File: config.mk
export PLATFORM = asap7
export DESIGN_NAME = ps2
export DESIGN_NICKNAME = d
export VERILOG_FILES = /design/src/rtl/ps2.sv
export SDC_FILE = /design/constraint.sdc
export NUM_CORES = 1
export LEC_CHECK = 0
export ABC_AREA = 1
export BUFFER_PORTS_ARGS = -buffer_cell BUFx2_ASAP7_75t_R
export CAP_MARGIN = 40
export CORE_UTILIZATION = 59
export CORNER = TC
export DETAILED_ROUTE_END_ITERATION = 16
export PLACE_DENSITY = 0.8
export SLEW_MARGIN = 20
export SYNTH_ARGS = -nofsm -noshare
export SYNTH_HDL_FRONTEND = slang
export SYNTH_SLANG_ARGS = --single-unit
File: constraint.sdc
# times in ps, capacitances in fF
create_clock -name i_clk -period 370 [get_ports i_clk]
set_clock_uncertainty 15 [all_clocks]
set_input_delay 111 -clock i_clk [delete_from_list [all_inputs] [get_ports i_clk]]
set_output_delay 111 -clock i_clk [all_outputs]
set_load 10 [all_outputs]
File: src/rtl/ps2.sv
// PS/2 keyboard receiver: 2-flop synchronizers, clock-line debounce, 11-bit frame
// deserializer, and a 16-bit register holding the last two received bytes.
// Ports: i_clk/i_rst_n system clock and async active-low reset; i_ps2_clk/i_ps2_data
//   raw PS/2 pins (idle high); i_control sync clear of o_code; o_code {previous, latest}.
// Latency: o_code updates <= DEBOUNCE_CYCLES+4 cycles after raw clock falls for the stop bit.
module ps2 #(
  parameter int DEBOUNCE_CYCLES = 8,
  parameter int TIMEOUT_CYCLES  = 4096
) (
  input  logic        i_clk,
  input  logic        i_rst_n,
  input  logic        i_ps2_clk,
  input  logic        i_ps2_data,
  input  logic        i_control,
  output logic [15:0] o_code
);

  localparam int DB_W = $clog2(DEBOUNCE_CYCLES + 1);
  localparam int TO_W = $clog2(TIMEOUT_CYCLES + 1);
  localparam logic [DB_W-1:0] DB_MAX = DB_W'(DEBOUNCE_CYCLES - 1);
  localparam logic [TO_W-1:0] TO_MAX = TO_W'(TIMEOUT_CYCLES - 1);

  // Synchronizers (idle level 1)
  logic r_clk_s1, r_clk_s2, r_dat_s1, r_dat_s2;
  // Debounce
  logic            r_clk_db, r_clk_db_d;
  logic [DB_W-1:0] r_db_cnt;
  // Frame receiver
  logic [3:0]      r_bit_cnt;
  logic [7:0]      r_shift;
  logic            r_done;
  logic [TO_W-1:0] r_to_cnt;
  logic [15:0]     r_code;

  logic w_fall;
  logic w_timeout;

  assign w_fall    = r_clk_db_d & ~r_clk_db;
  assign w_timeout = (r_bit_cnt != 4'd0) && !w_fall && (r_to_cnt == TO_MAX);
  assign o_code    = r_code;

  always_ff @(posedge i_clk or negedge i_rst_n) begin
    if (!i_rst_n) begin
      r_clk_s1 <= 1'b1;
      r_clk_s2 <= 1'b1;
      r_dat_s1 <= 1'b1;
      r_dat_s2 <= 1'b1;
    end else begin
      r_clk_s1 <= i_ps2_clk;
      r_clk_s2 <= r_clk_s1;
      r_dat_s1 <= i_ps2_data;
      r_dat_s2 <= r_dat_s1;
    end
  end

  // The debounced clock only follows the synchronized clock after it has
  // disagreed for DEBOUNCE_CYCLES consecutive cycles; any agreement restarts.
  always_ff @(posedge i_clk or negedge i_rst_n) begin
    if (!i_rst_n) begin
      r_clk_db   <= 1'b1;
      r_clk_db_d <= 1'b1;
      r_db_cnt   <= '0;
    end else begin
      r_clk_db_d <= r_clk_db;
      if (r_clk_s2 == r_clk_db) begin
        r_db_cnt <= '0;
      end else if (r_db_cnt == DB_MAX) begin
        r_clk_db <= r_clk_s2;
        r_db_cnt <= '0;
      end else begin
        r_db_cnt <= r_db_cnt + 1'b1;
      end
    end
  end

  // Timeout runs only mid-frame and restarts on every falling edge.
  always_ff @(posedge i_clk or negedge i_rst_n) begin
    if (!i_rst_n) begin
      r_to_cnt <= '0;
    end else if ((r_bit_cnt == 4'd0) || w_fall || (r_to_cnt == TO_MAX)) begin
      r_to_cnt <= '0;
    end else begin
      r_to_cnt <= r_to_cnt + 1'b1;
    end
  end

  always_ff @(posedge i_clk or negedge i_rst_n) begin
    if (!i_rst_n) begin
      r_bit_cnt <= 4'd0;
      r_shift   <= 8'h00;
      r_done    <= 1'b0;
    end else begin
      r_done <= 1'b0;
      if (w_fall) begin
        case (r_bit_cnt)
          4'd0: begin
            // A high start bit is noise; stay idle.
            if (!r_dat_s2) r_bit_cnt <= 4'd1;
          end
          4'd1, 4'd2, 4'd3, 4'd4, 4'd5, 4'd6, 4'd7, 4'd8: begin
            r_shift   <= {r_dat_s2, r_shift[7:1]};
            r_bit_cnt <= r_bit_cnt + 4'd1;
          end
          4'd9: begin
            // Parity is accepted without checking.
            r_bit_cnt <= 4'd10;
          end
          4'd10: begin
            r_done    <= r_dat_s2;
            r_bit_cnt <= 4'd0;
          end
          default: r_bit_cnt <= 4'd0;
        endcase
      end else if (w_timeout) begin
        r_bit_cnt <= 4'd0;
      end
    end
  end

  // Clear takes priority over a frame completing in the same cycle.
  always_ff @(posedge i_clk or negedge i_rst_n) begin
    if (!i_rst_n) begin
      r_code <= 16'h0000;
    end else if (i_control) begin
      r_code <= 16'h0000;
    end else if (r_done) begin
      r_code <= {r_code[7:0], r_shift};
    end
  end

endmodule

==> results of run 1 <==
[cells by family after synthesis]
| family | Yosys count | share of synthesized area, % |
|---|---|---|
| AO/OA/AOI/OAI | 37 | 12.1 |
| AND/OR/NAND/NOR | 89 | 25.7 |
| buffers and inverters | 46 | 6.51 |
| XOR/XNOR | 5 | 2.17 |
| flip-flops | 52 | 53.4 |
| other | 1 | 0.118 |
[critical path, cell delays in order, from the launching register on]
cell and delay (ps):
DFFASRHQNx1 68, INVx1 18, BUFx2 40
[registers in the layout, summed over array words and instances, names as in the netlist, 4 cells and up]
name and cells:
o_code 16, r_to_cnt 13, r_shift 8, r_bit_cnt 4, r_db_cnt 4
[per-stage QoR]
step	power (W)	util, %	hold slack [ps]
floorplan	0.000244	-	31.6
global placement	0.000256	68.2	32.7
finish	0.000328	69.2	27.2
detailed placement	0.000258	68.2	32.4
global route	0.000341	69.2	21.3
CTS	0.000329	69.2	26.7
[worst max path at each step]
stage	start	to	slack, ps	cells past startpoint
finish	o_code[1]	o_code[1]	57	2
global route	o_code[1]	o_code[1]	49	2
CTS	o_code[1]	o_code[1]	57	2
detailed placement	r_bit_cnt[2]	r_shift[6]	72	7
global placement	r_bit_cnt[2]	r_shift[2]	77	7
floorplan	r_bit_cnt[1]	r_shift[0]	91	7
[report_power, final]
part | internal [W] | switching [W] | total (W)
logic | 0.0000353 | 0.0000850 | 0.000120
registers | 0.000118 | 0.0000161 | 0.000134
clock network | 0.0000185 | 0.0000560 | 0.0000745
[layer usage]
metal	GRT usage [%]	up-vias	routed length [um]
M6	0	0	0
M5	2.07	0	14
M2	14.9	1201	185
M1	-	827	-
M7	0	-	0
M3	15.3	95	284
M4	1.78	12	40
[layout make-up]
cell class / count / share of cell area, %
sequential: 52 / 46.1
multi-input combinational: 131 / 34.6
tie: 52 / 5.32
inverter: 42 / 4.68
tap: 58 / 3.96
timing repair buffer: 22 / 3.82
clock buffer: 5 / 0.853
clock inverter: 3 / 0.648
[Yosys cell counts, drive strengths merged, types with 4 or more instances]
library cell   n  area share [%]
AO22          16             5.7
XOR2           4             1.7
OR3            4            0.95
BUF            4             1.1
AND3           5             1.2
AOI21          9             2.8
NOR2          23             6.4
INV           42             5.4
AND2           5             1.2
DFFASRHQN     52              53
NOR3           4             1.7
NAND3          9             3.9
OAI21          8             2.5
NAND2         33             8.8
==> results.sh, run 1 <==
export IMPL_cts_tree="built"
export IMPL_route_detailed_drc=0
export IMPL_async_flop_share_pct=100
export IMPL_hold_viol=0
export IMPL_overflow=0
export IMPL_start_util_pct=59.8
export IMPL_cp_end_kind="output pin"
export IMPL_dieArea_um2=98.2
export IMPL_arrival_ps=187
export IMPL_fillers=319
export IMPL_grt_pass1_vias=2064
export IMPL_rsz0062_at_grt="false"
export IMPL_portBuffers=20
export IMPL_top_level_ports=21
export IMPL_syn_to_final_growth_pct=15.7
export IMPL_setup_ws_ps=57.2
export IMPL_clock_latency_ps=59
export IMPL_detail_route_wirelength_um=525
export IMPL_postCtsSetupRepairBufs=0
export IMPL_die_x_um=9.91
export IMPL_worstRegToRegCells=7
export IMPL_cts_buffers=5
export IMPL_clkTransAtPathRegs_ps=50
export IMPL_maxSlewViolCount=0
export IMPL_globalplace_congestion=0.541
export IMPL_ys_flop_type="DFFASRHQNx1"
export IMPL_dp_cells=357
export IMPL_synth_seq_cells=52
export IMPL_netlist_instances=230
export IMPL_dp_slack_ps=71.6
export IMPL_h_tree_depth=2
export IMPL_power_density_mw_per_mm2=7690
export IMPL_final_cell_mix="DFFASRHQNx1, TIEHIx1, INVx1"
export IMPL_slew_headroom_pct=57.9
export IMPL_critPathLaunchType="flip-flop"
export IMPL_vias=2135
export IMPL_hold_start="r_dat_s1"
export IMPL_reg2reg_slack_ps=65
export IMPL_cts_sinks=52
export IMPL_viasPerCell=5.85
export IMPL_cts_path_max_buffers=2
export IMPL_clockRootBuffer="BUFx2"
export IMPL_crit_type="reg2out"
export IMPL_dr_first_iter_drc_count=54
export IMPL_grt_pass1_wl_um=896
export IMPL_post_dp_cell_area_um2=42.1
export IMPL_finalSetupViolations=0
export IMPL_avgSynthCellArea_um2=0.161
export IMPL_drive_above_1_share_pct=18.9
export IMPL_period_share_pct=84.5
export IMPL_seq_area_um2=19.7
export IMPL_hpwl_um=410
export IMPL_fin_nets=311
export IMPL_required_ps=244
export IMPL_multi_input_area_um2=14.8
export IMPL_cap_violations=0
export IMPL_hold_depth=1
export IMPL_status="finished, final reports clean"
export IMPL_setup_tns_ps=0
export IMPL_fin_cells=365
export IMPL_crit_fanout=3
export IMPL_hp_class="reg2reg"
export IMPL_vdd_drop_max_uv=2400
export IMPL_fmax_ghz=3.20
export IMPL_cts_resized=0
export IMPL_avgRoutedWirePerCell_um=1.44
export IMPL_row_count=29
export IMPL_first_pass_iters=2
export IMPL_r2r_end="r_shift[6]"
export IMPL_min_to="r_dat_s2"
export IMPL_grt_total_usage_pct=6.99
export IMPL_syn_area_um2=36.9
export IMPL_yosysSeqAreaShare_pct=53.4
export IMPL_final_cell_area_um2=42.7
export IMPL_synth_cell_type_count=29
export IMPL_power_leakage_nw=25.6
export IMPL_antenna_cells=0
export IMPL_yosysWarnings=1
export IMPL_tightest_slew_ps=135
export IMPL_antenna_left=0
export IMPL_die_h_um=9.91
export IMPL_hold_buffers=0
export IMPL_crit_reg2reg_launch="r_bit_cnt[2]"
export IMPL_grt_max_degree=30
export IMPL_min_period_ps=313
export IMPL_core_area_um2=61.7
Power figures use the tool's default switching activity.
==> inputs of run 2 (changes only) <==
--- a/config.mk
+++ b/config.mk
@@ -5,13 +5,13 @@
 export SDC_FILE = /design/constraint.sdc
 export NUM_CORES = 1
 export LEC_CHECK = 0
-export ABC_AREA = 1
+export ABC_AREA = 0
 export BUFFER_PORTS_ARGS = -buffer_cell BUFx2_ASAP7_75t_R
 export CAP_MARGIN = 40
-export CORE_UTILIZATION = 59
+export CORE_UTILIZATION = 54
 export CORNER = TC
 export DETAILED_ROUTE_END_ITERATION = 16
-export PLACE_DENSITY = 0.8
+export PLACE_DENSITY = 0.78
 export SLEW_MARGIN = 20
 export SYNTH_ARGS = -nofsm -noshare
 export SYNTH_HDL_FRONTEND = slang
==> constraint.sdc (replaced) <==
# times in ps, capacitances in fF
create_clock -name i_clk -period 270 [get_ports i_clk]
set_clock_uncertainty 15 [all_clocks]
set_input_delay 81 -clock i_clk [delete_from_list [all_inputs] [get_ports i_clk]]
set_output_delay 81 -clock i_clk [all_outputs]
set_load 10 [all_outputs]
==> results.sh, run 2 <==
export IMPL_synth_top_area_share_pct=56.6
export IMPL_yosysSeqAreaShare_pct=56.6
export IMPL_cp_end_kind="output pin"
export IMPL_min_period_ps=275
export IMPL_tightest_slew_ps=95.0
export IMPL_cap_violations=0
export IMPL_hpwl_um=384
export IMPL_antenna_left=0
export IMPL_yosys_top_cells_area="DFFASRHQNx1, OA211x2, NAND2x1"
export IMPL_avgSynthCellArea_um2=0.159
export IMPL_route_detailed_drc=0
export IMPL_period_share_pct=102
export IMPL_critPathLaunchType="flip-flop"
export IMPL_h_tree_depth=2
export IMPL_cts_sinks=52
export IMPL_syn_area_um2=34.8
export IMPL_core_area_um2=62.6
export IMPL_cts_tree="built"
export IMPL_power_density_mw_per_mm2=11500
export IMPL_vias=2374
export IMPL_overflow=0
export IMPL_required_ps=174
export IMPL_die_h_um=10.0
export IMPL_fmax_ghz=3.63
export IMPL_synth_common_cells="DFFASRHQNx1, INVx1, NAND2x1"
export IMPL_crit_type="reg2out"
export IMPL_avgRoutedWirePerCell_um=1.45
export IMPL_hold_depth=2
export IMPL_yosysMostFrequentCell="DFFASRHQNx1"
export IMPL_portBuffers=20
export IMPL_grt_total_usage_pct=6.99
export IMPL_finalSetupViolations=6
export IMPL_top_level_ports=21
export IMPL_hold_viol=0
export IMPL_cts_path_max_buffers=2
export IMPL_row_count=29
export IMPL_crit_fanout=2
export IMPL_globalplace_congestion=0.503
export IMPL_grt_pass1_vias=2148
export IMPL_synth_cell_type_count=25
export IMPL_async_flop_share_pct=100
export IMPL_syn_to_final_growth_pct=30.2
export IMPL_whs_ps=15.3
export IMPL_clkTransAtPathRegs_ps=49
export IMPL_worstRegToRegCells=5
export IMPL_clockRootBuffer="BUFx2"
export IMPL_status="finished, violations left"
export IMPL_final_cell_mix="DFFASRHQNx1, TIEHIx1, BUFx3"
export IMPL_clock_latency_ps=59
export IMPL_maxSlewViolCount=0
export IMPL_largest_reg_flops=16
export IMPL_cts_buffers=5
export IMPL_yosysWarnings=1
export IMPL_vdd_drop_max_uv=4420
export IMPL_drive_above_1_share_pct=37.0
export IMPL_dieArea_um2=101
export IMPL_dr_first_iter_drc_count=52
export IMPL_detail_route_wirelength_um=570
export IMPL_grt_pass1_wl_um=915
export IMPL_arrival_ps=179
export IMPL_hp_class="in2reg"
export IMPL_antenna_cells=0
export IMPL_die_x_um=10.0
export IMPL_violations="negative setup slack"
export IMPL_yosysTopAreaCell="DFFASRHQNx1"
export IMPL_grt_max_degree=33
export IMPL_netlist_instances=219
export IMPL_fin_nets=339
export IMPL_start_util_pct=55.6
export IMPL_power_leakage_nw=39.3
export IMPL_synth_seq_cells=52
export IMPL_first_pass_iters=3
export IMPL_slew_headroom_pct=70.3
export IMPL_ys_flop_type="DFFASRHQNx1"
export IMPL_rsz0062_at_grt="true"
export IMPL_viasPerCell=6.04
export IMPL_dp_slack_ps=8.11
export IMPL_setup_ws_ps=-5.20
[run 2: cells by family (layout without fill, tap and decap cells)]
group                  Yosys count  count (layout)  share of synthesized area (%)
other                            1              52                          0.126
flip-flops                      52              52                           56.6
AND/OR/NAND/NOR                 71              71                           18.9
AO/OA/AOI/OAI                   44              44                           14.6
XOR/XNOR                         6               6                           2.76
buffers and inverters           45             110                           6.99
[run 2: metrics by stage]
stage,std cells,TNS (ps),power [W],utilization [%],instance area (um^2)
after CTS,383,-3.75,0.000520,70.3,44.0
after global placement,357,0,0.000409,65.5,41.0
final,393,-11.2,0.000521,72.5,45.3
after global routing,393,-108,0.000539,72.5,45.3
after floorplan,270,-15.3,0.000380,-,37.0
after detailed placement,357,0,0.000412,65.5,41.0
[run 2: worst paths after layout]
kind / from / to / slack, ps
max: o_code[2] / o_code[2] / -5
min: i_ps2_clk / r_clk_s1 / 15
max reg2reg: r_to_cnt[1] / r_to_cnt[7] / 5
min reg2reg: r_dat_s1 / r_dat_s2 / 30
max in group asynchronous: i_rst_n / o_code[1] / 143
min in group asynchronous: i_rst_n / r_db_cnt[0] / 18
[run 2: final cells by class]
| type | instances | area [um^2] |
|---|---|---|
| tie cells | 52 | 2.27 |
| clock buffers | 6 | 0.569 |
| flip-flops and latches | 52 | 19.7 |
| repair buffers | 68 | 6.78 |
| clock inverters | 2 | 0.160 |
| well taps | 58 | 1.69 |
| multi-input cells | 121 | 12.6 |
| inverters | 34 | 1.52 |
| fillers | 295 | 17.2 |
[run 2: where the power goes]
part           internal, W  switching (W)
Combinational    0.0000902       0.000108
Clock            0.0000380      0.0000729
Sequential        0.000192      0.0000193
Total             0.000321       0.000200
[run 2: timing repair]
item,in CTS,in global routing
setup buffers,16,9
hold buffers,2,1
endpoints found under the setup margin,16,18
endpoints found under the hold margin,2,4
resized for setup,33,18
[run 2: critical path, stage by stage, from the launching register on]
cell and delay [ps]:
DFFASRHQNx1 71, INVx1 21, BUFx6f 26
[run 2: per-layer routing]
metal	track usage, %	part of all wire, %	wire, um	vias to the layer above
M1	-	-	-	901
M2	15.1	35	199	1357
M3	14.8	54	309	107
M4	2.12	9.1	52	9
M5	2.04	1.4	8	0
M6	0	0	0	0
M7	0	0	0	-
==> inputs of run 3 (changes only) <==
--- a/config.mk
+++ b/config.mk
@@ -8,10 +8,10 @@
 export ABC_AREA = 0
 export BUFFER_PORTS_ARGS = -buffer_cell BUFx2_ASAP7_75t_R
 export CAP_MARGIN = 40
-export CORE_UTILIZATION = 54
+export CORE_UTILIZATION = 59
 export CORNER = TC
 export DETAILED_ROUTE_END_ITERATION = 16
-export PLACE_DENSITY = 0.78
+export PLACE_DENSITY = 0.8
 export SLEW_MARGIN = 20
 export SYNTH_ARGS = -nofsm -noshare
 export SYNTH_HDL_FRONTEND = slang
==> constraint.sdc (replaced) <==
# times in ps, capacitances in fF
create_clock -name i_clk -period 297 [get_ports i_clk]
set_clock_uncertainty 15 [all_clocks]
set_input_delay 89.1 -clock i_clk [delete_from_list [all_inputs] [get_ports i_clk]]
set_output_delay 89.1 -clock i_clk [all_outputs]
set_load 10 [all_outputs]
==> results.sh, run 3 (synthesized netlist as in run 2, its figures left out) <==
export IMPL_status="finished, final reports clean"
export IMPL_whs_ps=5.90
export IMPL_route_detailed_drc=0
export IMPL_seq_area_um2=19.7
export IMPL_clkTransAtPathRegs_ps=47
export IMPL_globalplace_congestion=0.520
export IMPL_power_density_mw_per_mm2=11300
export IMPL_largest_reg_flops=16
export IMPL_slew_headroom_pct=59.2
export IMPL_viasPerCell=6.10
export IMPL_h_tree_depth=2
export IMPL_die_h_um=9.68
export IMPL_antenna_left=0
export IMPL_maxSlewViolCount=0
export IMPL_arrival_ps=187
export IMPL_grt_pass1_wl_um=858
export IMPL_dieArea_um2=93.7
export IMPL_hold_viol=0
export IMPL_clock_latency_ps=59
export IMPL_dp_cells=345
export IMPL_power_leakage_nw=29.4
export IMPL_start_util_pct=60.5
export IMPL_fmax_ghz=3.43
export IMPL_cap_violations=0
export IMPL_first_pass_iters=3
export IMPL_core_area_um2=57.6
export IMPL_cts_sinks=52
export IMPL_dr_wl_m4_um=43
export IMPL_fillers=304
export IMPL_fin_cells=361
export IMPL_syn_to_final_growth_pct=19.4
export IMPL_detail_route_wirelength_um=504
export IMPL_grt_max_degree=33
export IMPL_avgRoutedWirePerCell_um=1.40
export IMPL_antenna_cells=0
export IMPL_worstRegToRegCells=4
export IMPL_period_share_pct=98.0
export IMPL_required_ps=193
export IMPL_crit_fanout=2
export IMPL_final_cell_mix="DFFASRHQNx1, TIEHIx1, INVx1"
export IMPL_row_count=28
export IMPL_multi_input_area_um2=12.6
export IMPL_die_x_um=9.68
export IMPL_finalSetupViolations=0
export IMPL_grt_pass1_vias=1958
export IMPL_overflow=0
export IMPL_hold_buffers=0
export IMPL_clockRootBuffer="BUFx2"
export IMPL_min_period_ps=291
export IMPL_portBuffers=20
export IMPL_tightest_slew_ps=131
export IMPL_hp_class="in2reg"
export IMPL_dr_first_iter_drc_count=56
export IMPL_critPathLaunchType="flip-flop"
export IMPL_wl_m2_um=182
export IMPL_vdd_drop_max_uv=2910
export IMPL_route_m3_wl_um=267
export IMPL_top_level_ports=21
export IMPL_fin_nets=309
export IMPL_cts_buffers=5
export IMPL_p_total_w=0.000468
export IMPL_cts_path_max_buffers=2
export IMPL_drive_above_1_share_pct=29.8
export IMPL_cp_end_kind="output pin"
export IMPL_hpwl_um=360
export IMPL_crit_type="reg2out"
export IMPL_grt_total_usage_pct=7.26
export IMPL_fin_util_pct=72.2
export IMPL_cts_tree="built"
export IMPL_hold_depth=1
export IMPL_vias=2201
run 3: what timing repair did:
item,4_1_cts,5_1_grt
resized for setup,0,3
setup buffers,0,8
endpoints found under the setup margin,0,9
run 3: worst paths after layout:
check | from | end | slack, ps
worst min-delay path | i_ps2_data | r_dat_s1 | 6
max in group asynchronous | i_rst_n | o_code[3] | 159
worst max-delay path | o_code[2] | o_code[2] | 6
worst max register to register | r_to_cnt[5] | r_bit_cnt[1] | 12
min in group asynchronous | i_rst_n | r_db_cnt[2] | 24
worst min register to register | r_clk_s1 | r_clk_s2 | 30
run 3: stage by stage:
step                TNS (ps)  instance area, um^2  setup WS (ps)
finish                     0                 41.6           5.83
global route           -4.79                 41.6          -4.14
CTS                        0                 40.8           3.16
detailed placement         0                 40.1           18.1
global placement           0                 40.1           19.9
floorplan                  0                 37.0           19.0
run 3: cell type report:
type,count,share of cell area [%]
clock inverter,2,0.421
clock buffer,6,1.30
inverter,34,3.58
tie,52,5.47
sequential,52,47.4
tap,56,3.93
timing repair buffer,38,7.54
multi-input combinational,121,30.4
run 3: report_power, final:
group | switching (W) | internal [W] | total [W]
Combinational | 0.0000975 | 0.0000792 | 0.000177
Clock | 0.0000656 | 0.0000322 | 0.0000978
Sequential | 0.0000183 | 0.000175 | 0.000193
run 3: worst max-delay path, stage by stage, from the launching register on:
cell and delay [ps]:
DFFASRHQNx1 71, INVx1 16, BUFx2 39
run 3: metal layers:
| metal | track usage [%] | part of all wire, % |
|---|---|---|
| M6 | 0 | 0 |
| M3 | 15.1 | 53 |
| M2 | 15.8 | 36 |
| M4 | 2.57 | 8.5 |
| M5 | 2.02 | 2.2 |
| M7 | 0 | 0 |
